**config.mk**
```make
export PLATFORM = asap7
export DESIGN_NAME = ascon_seq
export DESIGN_NICKNAME = d
export VERILOG_FILES = /design/src/rtl/ascon_seq_pkg.sv /design/src/rtl/ascon_seq.sv
export SDC_FILE = /design/constraint.sdc
export NUM_CORES = 1
export LEC_CHECK = 0
export ABC_AREA = 0
export BUFFER_PORTS_ARGS = -buffer_cell BUFx2_ASAP7_75t_R
export CORE_MARGIN = 1.5
export CORE_UTILIZATION = 45
export CORNER = BC
export DETAILED_ROUTE_END_ITERATION = 10
export PLACE_DENSITY_LB_ADDON = 0.3
export SETUP_SLACK_MARGIN = 20.0
export SLEW_MARGIN = 10
export SYNTH_ARGS = -nofsm -noshare
export SYNTH_HDL_FRONTEND = slang
export SYNTH_SLANG_ARGS = --single-unit
```
**constraint.sdc**
```tcl
# times in ps, capacitances in fF
create_clock -name clk -period 350 [get_ports clk]
set_input_delay 52.5 -clock clk [delete_from_list [all_inputs] [get_ports clk]]
set_output_delay 52.5 -clock clk [all_outputs]
set_load 0.5 [all_outputs]
```
**src/rtl/ascon_seq_pkg.sv**
```systemverilog
// Shared types for the Ascon job sequencer: data words, tag, FSM states and
// the helper that picks the first feed state of a job.
package ascon_seq_pkg;

    localparam int BLOCK_WIDTH = 64;

    typedef logic [BLOCK_WIDTH-1:0]   u64_t;
    typedef logic [2*BLOCK_WIDTH-1:0] u128_t;

    typedef enum logic [2:0] {
        IDLE     = 3'd0,
        START    = 3'd1,
        AD_REQ   = 3'd2,
        AD_WAIT  = 3'd3,
        PT_REQ   = 3'd4,
        PT_WAIT  = 3'd5,
        TAG_WAIT = 3'd6,
        DONE     = 3'd7
    } seq_state_e;

    // First phase that still has words to move; TAG_WAIT when both are empty.
    function automatic seq_state_e feed_entry(input logic ad_nz, input logic pt_nz);
        seq_state_e nxt;
        if (ad_nz) begin
            nxt = AD_REQ;
        end else if (pt_nz) begin
            nxt = PT_REQ;
        end else begin
            nxt = TAG_WAIT;
        end
        return nxt;
    endfunction

endpackage

```
**src/rtl/ascon_seq.sv**
```systemverilog
// Job sequencer between a dual-port word memory and the ascon_wrapper FIFOs:
// feeds AD/PT words, drains CT words back to memory in parallel, captures the tag.
module ascon_seq
    import ascon_seq_pkg::*;
#(
    parameter int DATA_AW = 7,
    parameter int MEM_AW  = 8
) (
    input  logic                     clk,
    input  logic                     rst_n,
    input  logic                     go_i,
    input  logic [MEM_AW-1:0]        ad_base_i,
    input  logic [MEM_AW-1:0]        pt_base_i,
    input  logic [MEM_AW-1:0]        ct_base_i,
    input  logic [DATA_AW-1:0]       ad_size_i,
    input  logic [DATA_AW-1:0]       pt_size_i,
    output logic                     busy_o,
    output logic                     done_o,
    output logic [2*BLOCK_WIDTH-1:0] tag_o,
    output logic                     mem_re_o,
    output logic [MEM_AW-1:0]        mem_raddr_o,
    input  logic [BLOCK_WIDTH-1:0]   mem_rdata_i,
    output logic                     mem_we_o,
    output logic [MEM_AW-1:0]        mem_waddr_o,
    output logic [BLOCK_WIDTH-1:0]   mem_wdata_o,
    output logic                     start_o,
    input  logic                     ready_i,
    input  logic                     tag_valid_i,
    input  logic [2*BLOCK_WIDTH-1:0] tag_i,
    output logic                     ad_push_o,
    output logic [BLOCK_WIDTH-1:0]   ad_o,
    input  logic                     ad_full_i,
    output logic                     pt_push_o,
    output logic [BLOCK_WIDTH-1:0]   pt_o,
    input  logic                     pt_full_i,
    output logic                     ct_pop_o,
    input  logic [BLOCK_WIDTH-1:0]   ct_i,
    input  logic                     ct_empty_i
);

    seq_state_e           state_q, state_d;
    logic                 start_q;
    logic [MEM_AW-1:0]    ad_base_q, pt_base_q, ct_base_q;
    logic [DATA_AW-1:0]   ad_size_q, pt_size_q;
    logic [DATA_AW-1:0]   ad_idx_q, pt_idx_q, ct_idx_q, ct_left_q, ct_left_d;
    logic                 tag_seen_q, tag_seen_d;
    u128_t                tag_q;

    logic busy_s, ad_req_s, pt_req_s, ad_push_s, pt_push_s, ct_pop_s, ad_last_s, pt_last_s;

    assign busy_s    = (state_q != IDLE);
    assign ad_req_s  = (state_q == AD_REQ) && !ad_full_i;
    assign pt_req_s  = (state_q == PT_REQ) && !pt_full_i;
    assign ad_push_s = (state_q == AD_WAIT);
    assign pt_push_s = (state_q == PT_WAIT);
    assign ad_last_s = (ad_idx_q == ad_size_q - DATA_AW'(1'b1));
    assign pt_last_s = (pt_idx_q == pt_size_q - DATA_AW'(1'b1));

    // The drain never pops past pt_size words and runs alongside PT feeding.
    assign ct_pop_s   = busy_s && (ct_left_q != '0) && !ct_empty_i;
    assign ct_left_d  = ct_pop_s ? (ct_left_q - DATA_AW'(1'b1)) : ct_left_q;
    assign tag_seen_d = tag_seen_q || (busy_s && tag_valid_i);

    // Data outputs are forced to zero when not qualified so reset clears every port.
    assign busy_o      = busy_s;
    assign done_o      = (state_q == DONE);
    assign start_o     = start_q;
    assign tag_o       = tag_q;
    assign mem_re_o    = ad_req_s || pt_req_s;
    assign mem_raddr_o = ad_req_s ? (ad_base_q + MEM_AW'(ad_idx_q)) :
                         pt_req_s ? (pt_base_q + MEM_AW'(pt_idx_q)) : '0;
    assign ad_push_o   = ad_push_s;
    assign ad_o        = ad_push_s ? mem_rdata_i : '0;
    assign pt_push_o   = pt_push_s;
    assign pt_o        = pt_push_s ? mem_rdata_i : '0;
    assign ct_pop_o    = ct_pop_s;
    assign mem_we_o    = ct_pop_s;
    assign mem_waddr_o = ct_pop_s ? (ct_base_q + MEM_AW'(ct_idx_q)) : '0;
    assign mem_wdata_o = ct_pop_s ? ct_i : '0;

    // Next-state decode of the job FSM.
    always_comb begin
        state_d = state_q;
        case (state_q)
            IDLE:     if (go_i) state_d = START; else state_d = IDLE;
            START:    if (start_q) state_d = feed_entry(ad_size_q != '0, pt_size_q != '0);
                      else state_d = START;
            AD_REQ:   if (!ad_full_i) state_d = AD_WAIT; else state_d = AD_REQ;
            AD_WAIT:  if (ad_last_s) state_d = feed_entry(1'b0, pt_size_q != '0);
                      else state_d = AD_REQ;
            PT_REQ:   if (!pt_full_i) state_d = PT_WAIT; else state_d = PT_REQ;
            PT_WAIT:  if (pt_last_s) state_d = TAG_WAIT; else state_d = PT_REQ;
            TAG_WAIT: if (tag_seen_d && (ct_left_d == '0)) state_d = DONE;
                      else state_d = TAG_WAIT;
            DONE:     state_d = IDLE;
            default:  state_d = IDLE;
        endcase
    end

    // Job state, latched parameters, index counters and tag capture.
    always_ff @(posedge clk or negedge rst_n) begin
        if (!rst_n) begin
            state_q    <= IDLE;
            start_q    <= 1'b0;
            ad_base_q  <= '0;
            pt_base_q  <= '0;
            ct_base_q  <= '0;
            ad_size_q  <= '0;
            pt_size_q  <= '0;
            ad_idx_q   <= '0;
            pt_idx_q   <= '0;
            ct_idx_q   <= '0;
            ct_left_q  <= '0;
            tag_seen_q <= 1'b0;
            tag_q      <= '0;
        end else begin
            state_q <= state_d;
            // ready_i seen on the go cycle starts the core one cycle later
            start_q <= (((state_q == IDLE) && go_i) || ((state_q == START) && !start_q)) && ready_i;
            if (state_q == IDLE) begin
                if (go_i) begin
                    ad_base_q  <= ad_base_i;
                    pt_base_q  <= pt_base_i;
                    ct_base_q  <= ct_base_i;
                    ad_size_q  <= ad_size_i;
                    pt_size_q  <= pt_size_i;
                    ad_idx_q   <= '0;
                    pt_idx_q   <= '0;
                    ct_idx_q   <= '0;
                    ct_left_q  <= pt_size_i;
                    tag_seen_q <= 1'b0;
                end
            end else begin
                if (ad_push_s) ad_idx_q <= ad_idx_q + DATA_AW'(1'b1);
                if (pt_push_s) pt_idx_q <= pt_idx_q + DATA_AW'(1'b1);
                if (ct_pop_s)  ct_idx_q <= ct_idx_q + DATA_AW'(1'b1);
                ct_left_q  <= ct_left_d;
                tag_seen_q <= tag_seen_d;
                if (tag_valid_i) tag_q <= tag_i;
            end
        end
    end

endmodule
```
==> results of run 1 <==
sequential cells by signal, indices dropped and copies added, names as in the netlist:
signal      flops
tag_o         128
ad_size_q       7
state_q         3
pt_idx_q        7
pt_size_q       7
ct_left_q       7
ct_idx_q        7
ad_idx_q        7
pt_base_q       8
ad_base_q       8
ct_base_q       8
start_o         1
tag_seen_q      1
critical path: cells and delay by family (launching register included):
kind / cells / cell delay [ps]
flip-flops: 1 / 45
AO/OA/AOI/OAI: 2 / 42
AND/OR/NAND/NOR: 2 / 32
adder cells (fa/ha/maj): 3 / 61
buffers and inverters: 1 / 12
XOR/XNOR: 2 / 51
worst paths after layout:
| kind | cells past startpoint | endpoint |
|---|---|---|
| min reg2reg | 2 | tag_o[86]$_DFFE_PN0P_ |
| max in group asynchronous | 3 | tag_o[69]$_DFFE_PN0P_ |
| max | 10 | mem_waddr_o[6] |
| min | 2 | pt_size_q[5]$_DFFE_PN0P_ |
| min in group asynchronous | 2 | tag_o[28]$_DFFE_PN0P_ |
| max reg2reg | 7 | ad_base_q[0]$_DFFE_PN0P_ |
power groups by stage:
stage               Sequential (uW)  Clock (uW)  Combinational, uW
floorplan                      1670           0               2060
global placement               1740           0               2810
detailed placement             1750           0               2830
CTS                            1680         723               2970
global route                   1700         747               3130
finish                         1680         716               3000
Yosys cell counts, types with 4 or more instances:
| cell | count |
|---|---|
| XOR2x2 | 13 |
| DFFASRHQNx1 | 199 |
| AND3x1 | 223 |
| OA22x2 | 6 |
| OR3x1 | 16 |
| OR2x2 | 13 |
| AND4x1 | 7 |
| OR4x1 | 6 |
| FAx1 | 8 |
| INVx1 | 159 |
| NOR2x1 | 43 |
| NAND2x1 | 17 |
| OA21x2 | 15 |
| BUFx2 | 103 |
| AO221x1 | 9 |
| OAI21x1 | 7 |
| AOI21x1 | 7 |
| MAJx2 | 5 |
| OA211x2 | 4 |
| AO22x1 | 12 |
| XNOR2x2 | 31 |
| AO21x1 | 190 |
| AND2x2 | 150 |
cells by family (layout without fill, tap and decap cells):
kind of cell    Yosys count  after routing  synth area share [%]
compound gates          261            261                  15.4
xor+xnor                 44             44                  4.18
fa+ha+maj                13             13                  1.36
buf+inv                 264            930                  8.70
flops                   199            199                  44.7
other cells               1            199                0.0259
simple gates            486            486                  25.6
area by class of cell:
type	instances	area [um2]	share of cell area, %
timing repair inverter	1	0.0583	0.0247
multi-input combinational	804	78.7	33.3
timing repair buffer	737	55.4	23.4
tie	199	8.70	3.68
clock inverter	12	2.62	1.11
sequential	199	75.4	31.9
tap	142	4.14	1.75
inverter	160	7.06	2.99
clock buffer	20	4.07	1.72
metrics by stage:
| step | util, % | hold slack, ps | area (um2) | worst slack [ps] |
|---|---|---|---|---|
| after floorplan | - | 35.6 | 177 | 50.6 |
| after global placement | 60.4 | 47.7 | 224 | 41.8 |
| after detailed placement | 60.4 | 47.6 | 224 | 40.8 |
| after CTS | 63.5 | 0.265 | 235 | -16.4 |
| after global routing | 63.7 | 0.384 | 236 | -20.4 |
| final | 63.7 | 4.27 | 236 | -10.5 |
per-layer routing:
metal | up-vias | track usage, %
M3 | 1366 | 25.2
M1 | 5642 | -
M2 | 7989 | 23.7
M7 | - | 0
M4 | 359 | 9.78
M6 | 0 | 0
M5 | 0 | 4.94
timing repair:
| action | in CTS | in global routing |
|---|---|---|
| endpoints found under the setup margin | 107 | 106 |
| setup buffers | 23 | 5 |
| cloned | 0 | 1 |
| gates resized for setup | 7 | 12 |
| hold buffers | 33 | 3 |
| pin swaps | 7 | 12 |
| hold endpoints to repair | 34 | 4 |
==> flow_metrics.env, run 1 <==
export IMPL_combinationalPowerShare_pct=55.6
export IMPL_fp_dieArea_um2=500
export IMPL_hp_class="in -> reg"
export IMPL_numCtsBuffers=17
export IMPL_clock_skew_ps=3.98
export IMPL_m4_length_um=987
export IMPL_path_clk_slew_ps=14
export IMPL_fin_ws_ps=-10.5
export IMPL_wl_m2_mm=1.64
export IMPL_crit_chain="OA22x2 -> OA22x2 -> OR2x2 -> MAJx2 -> MAJx2 -> FAx1 -> XNOR2x2 -> XNOR2x2 -> AND2x2 -> BUFx3"
export IMPL_min_from="pt_size_i[5]"
export IMPL_synth_top_area_share_pct=44.7
export IMPL_finalNetCount=2429
export IMPL_maxCapViolCount=0
export IMPL_first_iter_violations=400
export IMPL_syn_area_um2=169
export IMPL_cp_end_kind="output port"
export IMPL_port_buffers=645
export IMPL_layout_min_cycle_time_ps=360
export IMPL_ys_seq_elements=199
export IMPL_vias=15400
export IMPL_finalHoldViolCount=0
export IMPL_p_switching_uw=1990
export IMPL_rsz0062_at_grt="yes"
export IMPL_clockBufferDepth=2
export IMPL_path_class="reg -> out"
export IMPL_die_height_um=22.4
export IMPL_antenna_left=0
export IMPL_p_seq_share_pct=31.1
export IMPL_timing_rr_start="state_q[1]$_DFF_PN0_"
export IMPL_nFillCells=1962
export IMPL_critPathLaunch="ct_idx_q[1]$_DFFE_PN0P_"
export IMPL_slew_violations=0
export IMPL_p_total_uw=5400
export IMPL_dp_hpwl_mm=4.48
export IMPL_arrival_ps=308
export IMPL_ys_warnings_count=1
export IMPL_stdcell_count=2274
export IMPL_maxClockFrequency_mhz=2770
export IMPL_slowest_stage="DFFASRHQNx1"
export IMPL_cts_sinks=199
export IMPL_wl_m3_mm=2.58
export IMPL_grt_pass1_wl_mm=8.17
export IMPL_coreArea_um2=371
export IMPL_vdd_drop_max_mv=6.55
export IMPL_violations="negative setup slack"
export IMPL_h_tree_depth=4
export IMPL_p_sw_share_pct=36.8
export IMPL_drt_wl_total_mm=5.56
export IMPL_r2r_setup_slack_ps=80
export IMPL_final_setup_viol_count=1
export IMPL_area_delta_synth_final_pct=40.1
export IMPL_cts_tree="built"
export IMPL_route_detailed_drc=0
export IMPL_fp_row_count=71
export IMPL_grt_use_total_pct=12.9
export IMPL_syn_instance_count=1268
export IMPL_async_reset_ff_share_pct=100
export IMPL_worstSkewPairLatency_ps=65
export IMPL_outcome="finished, violations left"
export IMPL_p_int_uw=3410
export IMPL_gp_congestion=0.598
export IMPL_avgRoutedWirePerCell_um=2.45
export IMPL_mostFrequentLayoutCells="675 x BUFx2, 223 x AND3x1, 199 x DFFASRHQNx1, 199 x TIEHIx1, 190 x AO21x1"
export IMPL_boundaryPins=646
export IMPL_finalSetupTns_ps=-10.5
export IMPL_netlist_top_cells_area="DFFASRHQNx1 45%, AND3x1 12%, AO21x1 9.9%, AND2x2 7.8%, BUFx2 4.5%"
export IMPL_synth_ff_type="DFFASRHQNx1"
export IMPL_period_share_pct=103
export IMPL_die_w_um=22.4
export IMPL_crit_path_start_kind="flop"
export IMPL_crit_fanout=3
export IMPL_root_buffer="BUFx4"
export IMPL_top_layer_used="M5"
export IMPL_required_ps=298
export IMPL_worst_pin_slew_ps=217
export IMPL_grt_overflow_total=0
export IMPL_leakagePower_uw=0.128
export IMPL_p_per_area_nw_per_um2=22900
export IMPL_drt_vias_per_instance=6.75
export IMPL_antennaDiodeCount=0
export IMPL_start_util_pct=45.5
export IMPL_grt_pass1_vias=14200
export IMPL_dp_cells=2177
export IMPL_yosys_area_top_type="DFFASRHQNx1"
export IMPL_grt_max_degree=129
export IMPL_final_common_cell="BUFx2"
export IMPL_dr_pass1_iters=4
export IMPL_drive_gt1_share_pct=47.8
export IMPL_slowest_delay_ps=45
export IMPL_slew_headroom_pct=32.3
export IMPL_yosysSeqAreaShare_pct=44.7
export IMPL_synth_avg_cell_area_um2=0.133
export IMPL_synth_distinct_cells=37
export IMPL_clkPwrFrac_pct=13.3
No activity file was read; power rests on OpenSTA's default activity.
==> inputs of run 2 (changes only) <==
--- a/config.mk
+++ b/config.mk
@@ -13,6 +13,7 @@
 export DETAILED_ROUTE_END_ITERATION = 10
 export PLACE_DENSITY_LB_ADDON = 0.3
 export SETUP_SLACK_MARGIN = 20.0
+export SKIP_LAST_GASP = 1
 export SLEW_MARGIN = 10
 export SYNTH_ARGS = -nofsm -noshare
 export SYNTH_HDL_FRONTEND = slang
==> run 2 against run 1 <==
Effect of this change:
- the run still ends with negative setup slack unresolved
- sequential cell count is the same
- clock power is essentially flat
- sequential share of layout area is essentially flat
- first-iteration DRC count shrank 2.5%
- via count is essentially flat
- die area is the same
- highest routed layer unchanged
==> flow_metrics.env, run 2 (synthesis results as in run 1) <==
export IMPL_outcome="finished, violations left"
export IMPL_violations="negative setup slack"
export IMPL_maxClockFrequency_mhz=2770
export IMPL_root_buffer="BUFx4"
export IMPL_combinationalPowerShare_pct=55.6
export IMPL_maxCapViolCount=0
export IMPL_wl_m2_mm=1.65
export IMPL_final_common_cell="BUFx2"
export IMPL_hp_class="in -> reg"
export IMPL_cts_tree="built"
export IMPL_finalSetupTns_ps=-10.5
export IMPL_worst_pin_slew_ps=217
export IMPL_gp_congestion=0.598
export IMPL_antenna_left=0
export IMPL_fin_ws_ps=-10.5
export IMPL_cp_end_kind="output port"
export IMPL_p_per_area_nw_per_um2=22900
export IMPL_p_int_uw=3410
export IMPL_vdd_drop_max_mv=6.55
export IMPL_slew_headroom_pct=32.3
export IMPL_vias=15300
export IMPL_worstSkewPairLatency_ps=65
export IMPL_coreArea_um2=371
export IMPL_r2r_setup_slack_ps=80
export IMPL_final_setup_viol_count=1
export IMPL_grt_max_degree=129
export IMPL_reg2reg_depth=7
export IMPL_p_seq_share_pct=31.1
export IMPL_grt_use_total_pct=12.9
export IMPL_wl_m3_mm=2.58
export IMPL_finalHoldViolCount=0
export IMPL_start_util_pct=45.5
export IMPL_m4_length_um=986
export IMPL_mostFrequentLayoutCells="676 x BUFx2, 223 x AND3x1, 199 x DFFASRHQNx1, 199 x TIEHIx1, 190 x AO21x1"
export IMPL_fp_row_count=71
export IMPL_place_area_um2=224
export IMPL_layout_min_cycle_time_ps=360
export IMPL_antennaDiodeCount=0
export IMPL_p_sw_share_pct=36.8
export IMPL_grt_pass1_wl_mm=8.17
export IMPL_finalNetCount=2429
export IMPL_largest_reg_flops=128
export IMPL_boundaryPins=646
export IMPL_period_share_pct=103
export IMPL_dr_pass1_iters=4
export IMPL_grt_overflow_total=0
export IMPL_crit_path_start_kind="flop"
export IMPL_arrival_ps=308
export IMPL_rsz0062_at_grt="yes"
export IMPL_avgRoutedWirePerCell_um=2.45
export IMPL_first_iter_violations=390
export IMPL_clkPwrFrac_pct=13.3
export IMPL_grt_pass1_vias=14200
export IMPL_holdPathStages=2
export IMPL_die_height_um=22.4
export IMPL_min_from="pt_size_i[5]"
export IMPL_route_detailed_drc=0
export IMPL_required_ps=298
export IMPL_slew_violations=0
export IMPL_dp_cells=2177
export IMPL_area_delta_synth_final_pct=40.0
export IMPL_clockBufferDepth=2
export IMPL_h_tree_depth=4
export IMPL_port_buffers=645
export IMPL_cts_sinks=199
export IMPL_path_class="reg -> out"
export IMPL_crit_fanout=3
export IMPL_drive_gt1_share_pct=47.8
export IMPL_dp_hpwl_mm=4.48
export IMPL_drt_vias_per_instance=6.75
export IMPL_p_switching_uw=1990
export IMPL_fp_dieArea_um2=500
export IMPL_rr_endpoint="ad_base_q[0]$_DFFE_PN0P_"
export IMPL_numCtsBuffers=17
export IMPL_min_to="pt_size_q[5]$_DFFE_PN0P_"
export IMPL_stdcell_count=2274
export IMPL_timing_rr_start="state_q[1]$_DFF_PN0_"
export IMPL_clock_skew_ps=3.98
export IMPL_critPathLaunch="ct_idx_q[1]$_DFFE_PN0P_"
export IMPL_leakagePower_uw=0.128
export IMPL_drt_wl_total_mm=5.56
export IMPL_path_clk_slew_ps=14
export IMPL_final_area_um2=236
export IMPL_top_layer_used="M5"
export IMPL_die_w_um=22.4
==> run 2: cell types whose count changed in the layout (fill, tap and decap cells not counted) <==
cell,previous run,this run
BUFx2,675,676
BUFx3,50,49
==> run 2: final cells by class <==
type | count | area, um2
Fill cell | 1962 | 134
Timing Repair inverter | 1 | 0.0583
Clock buffer | 20 | 4.07
Multi-Input combinational cell | 804 | 78.7
Tap cell | 142 | 4.14
Tie cell | 199 | 8.70
Sequential cell | 199 | 75.4
Clock inverter | 12 | 2.62
Timing Repair Buffer | 737 | 55.4
Inverter | 160 | 7.06
==> run 2: worst max path at each step <==
stage / to / slack, ps / cells after the start
after floorplan: mem_waddr_o[6] / 51 / 9
after global placement: mem_waddr_o[6] / 42 / 10
after detailed placement: mem_waddr_o[6] / 41 / 10
after CTS: mem_waddr_o[6] / -16 / 10
after global routing: mem_waddr_o[6] / -20 / 10
final: mem_waddr_o[6] / -10 / 10
==> run 2: critical path: stages, from the launching register on <==
cell         delay (ps)
DFFASRHQNx1          45
OA22x2               23
OA22x2               20
OR2x2                18
MAJx2                22
MAJx2                22
FAx1                 17
XNOR2x2              27
XNOR2x2              24
AND2x2               14
BUFx3                12
==> run 2: timing repair <==
| item | CTS | global route |
|---|---|---|
| setup buffers | 23 | 5 |
| gates cloned | 0 | 1 |
| endpoints found under the setup margin | 107 | 106 |
| pin swaps | 7 | 12 |
| hold endpoints to repair | 34 | 4 |
| gates resized for setup | 7 | 11 |
| hold buffers | 33 | 3 |
==> run 2: through the flow <==
step	hold slack [ps]	total power (uW)	worst slack (ps)	utilization, %
5_1_grt	0.384	5580	-20.4	63.7
4_1_cts	0.265	5370	-16.4	63.5
3_5_place_dp	47.6	4580	40.8	60.4
3_3_place_gp	47.7	4550	41.8	60.4
2_1_floorplan	35.6	3730	50.6	-
6_report	4.27	5400	-10.5	63.7
==> run 2: power groups by stage <==
stage	Clock, uW	Combinational [uW]	Sequential (uW)
6_report	716	3000	1680
5_1_grt	747	3130	1700
4_1_cts	723	2970	1680
3_5_place_dp	0	2830	1750
3_3_place_gp	0	2810	1740
2_1_floorplan	0	2060	1670
==> run 2: metal layers <==
metal / global-route usage, % / vias up
M1: - / 5642
M2: 23.7 / 7983
M3: 25.2 / 1359
M4: 9.78 / 359
M5: 4.94 / 0
M6: 0 / 0
M7: 0 / -
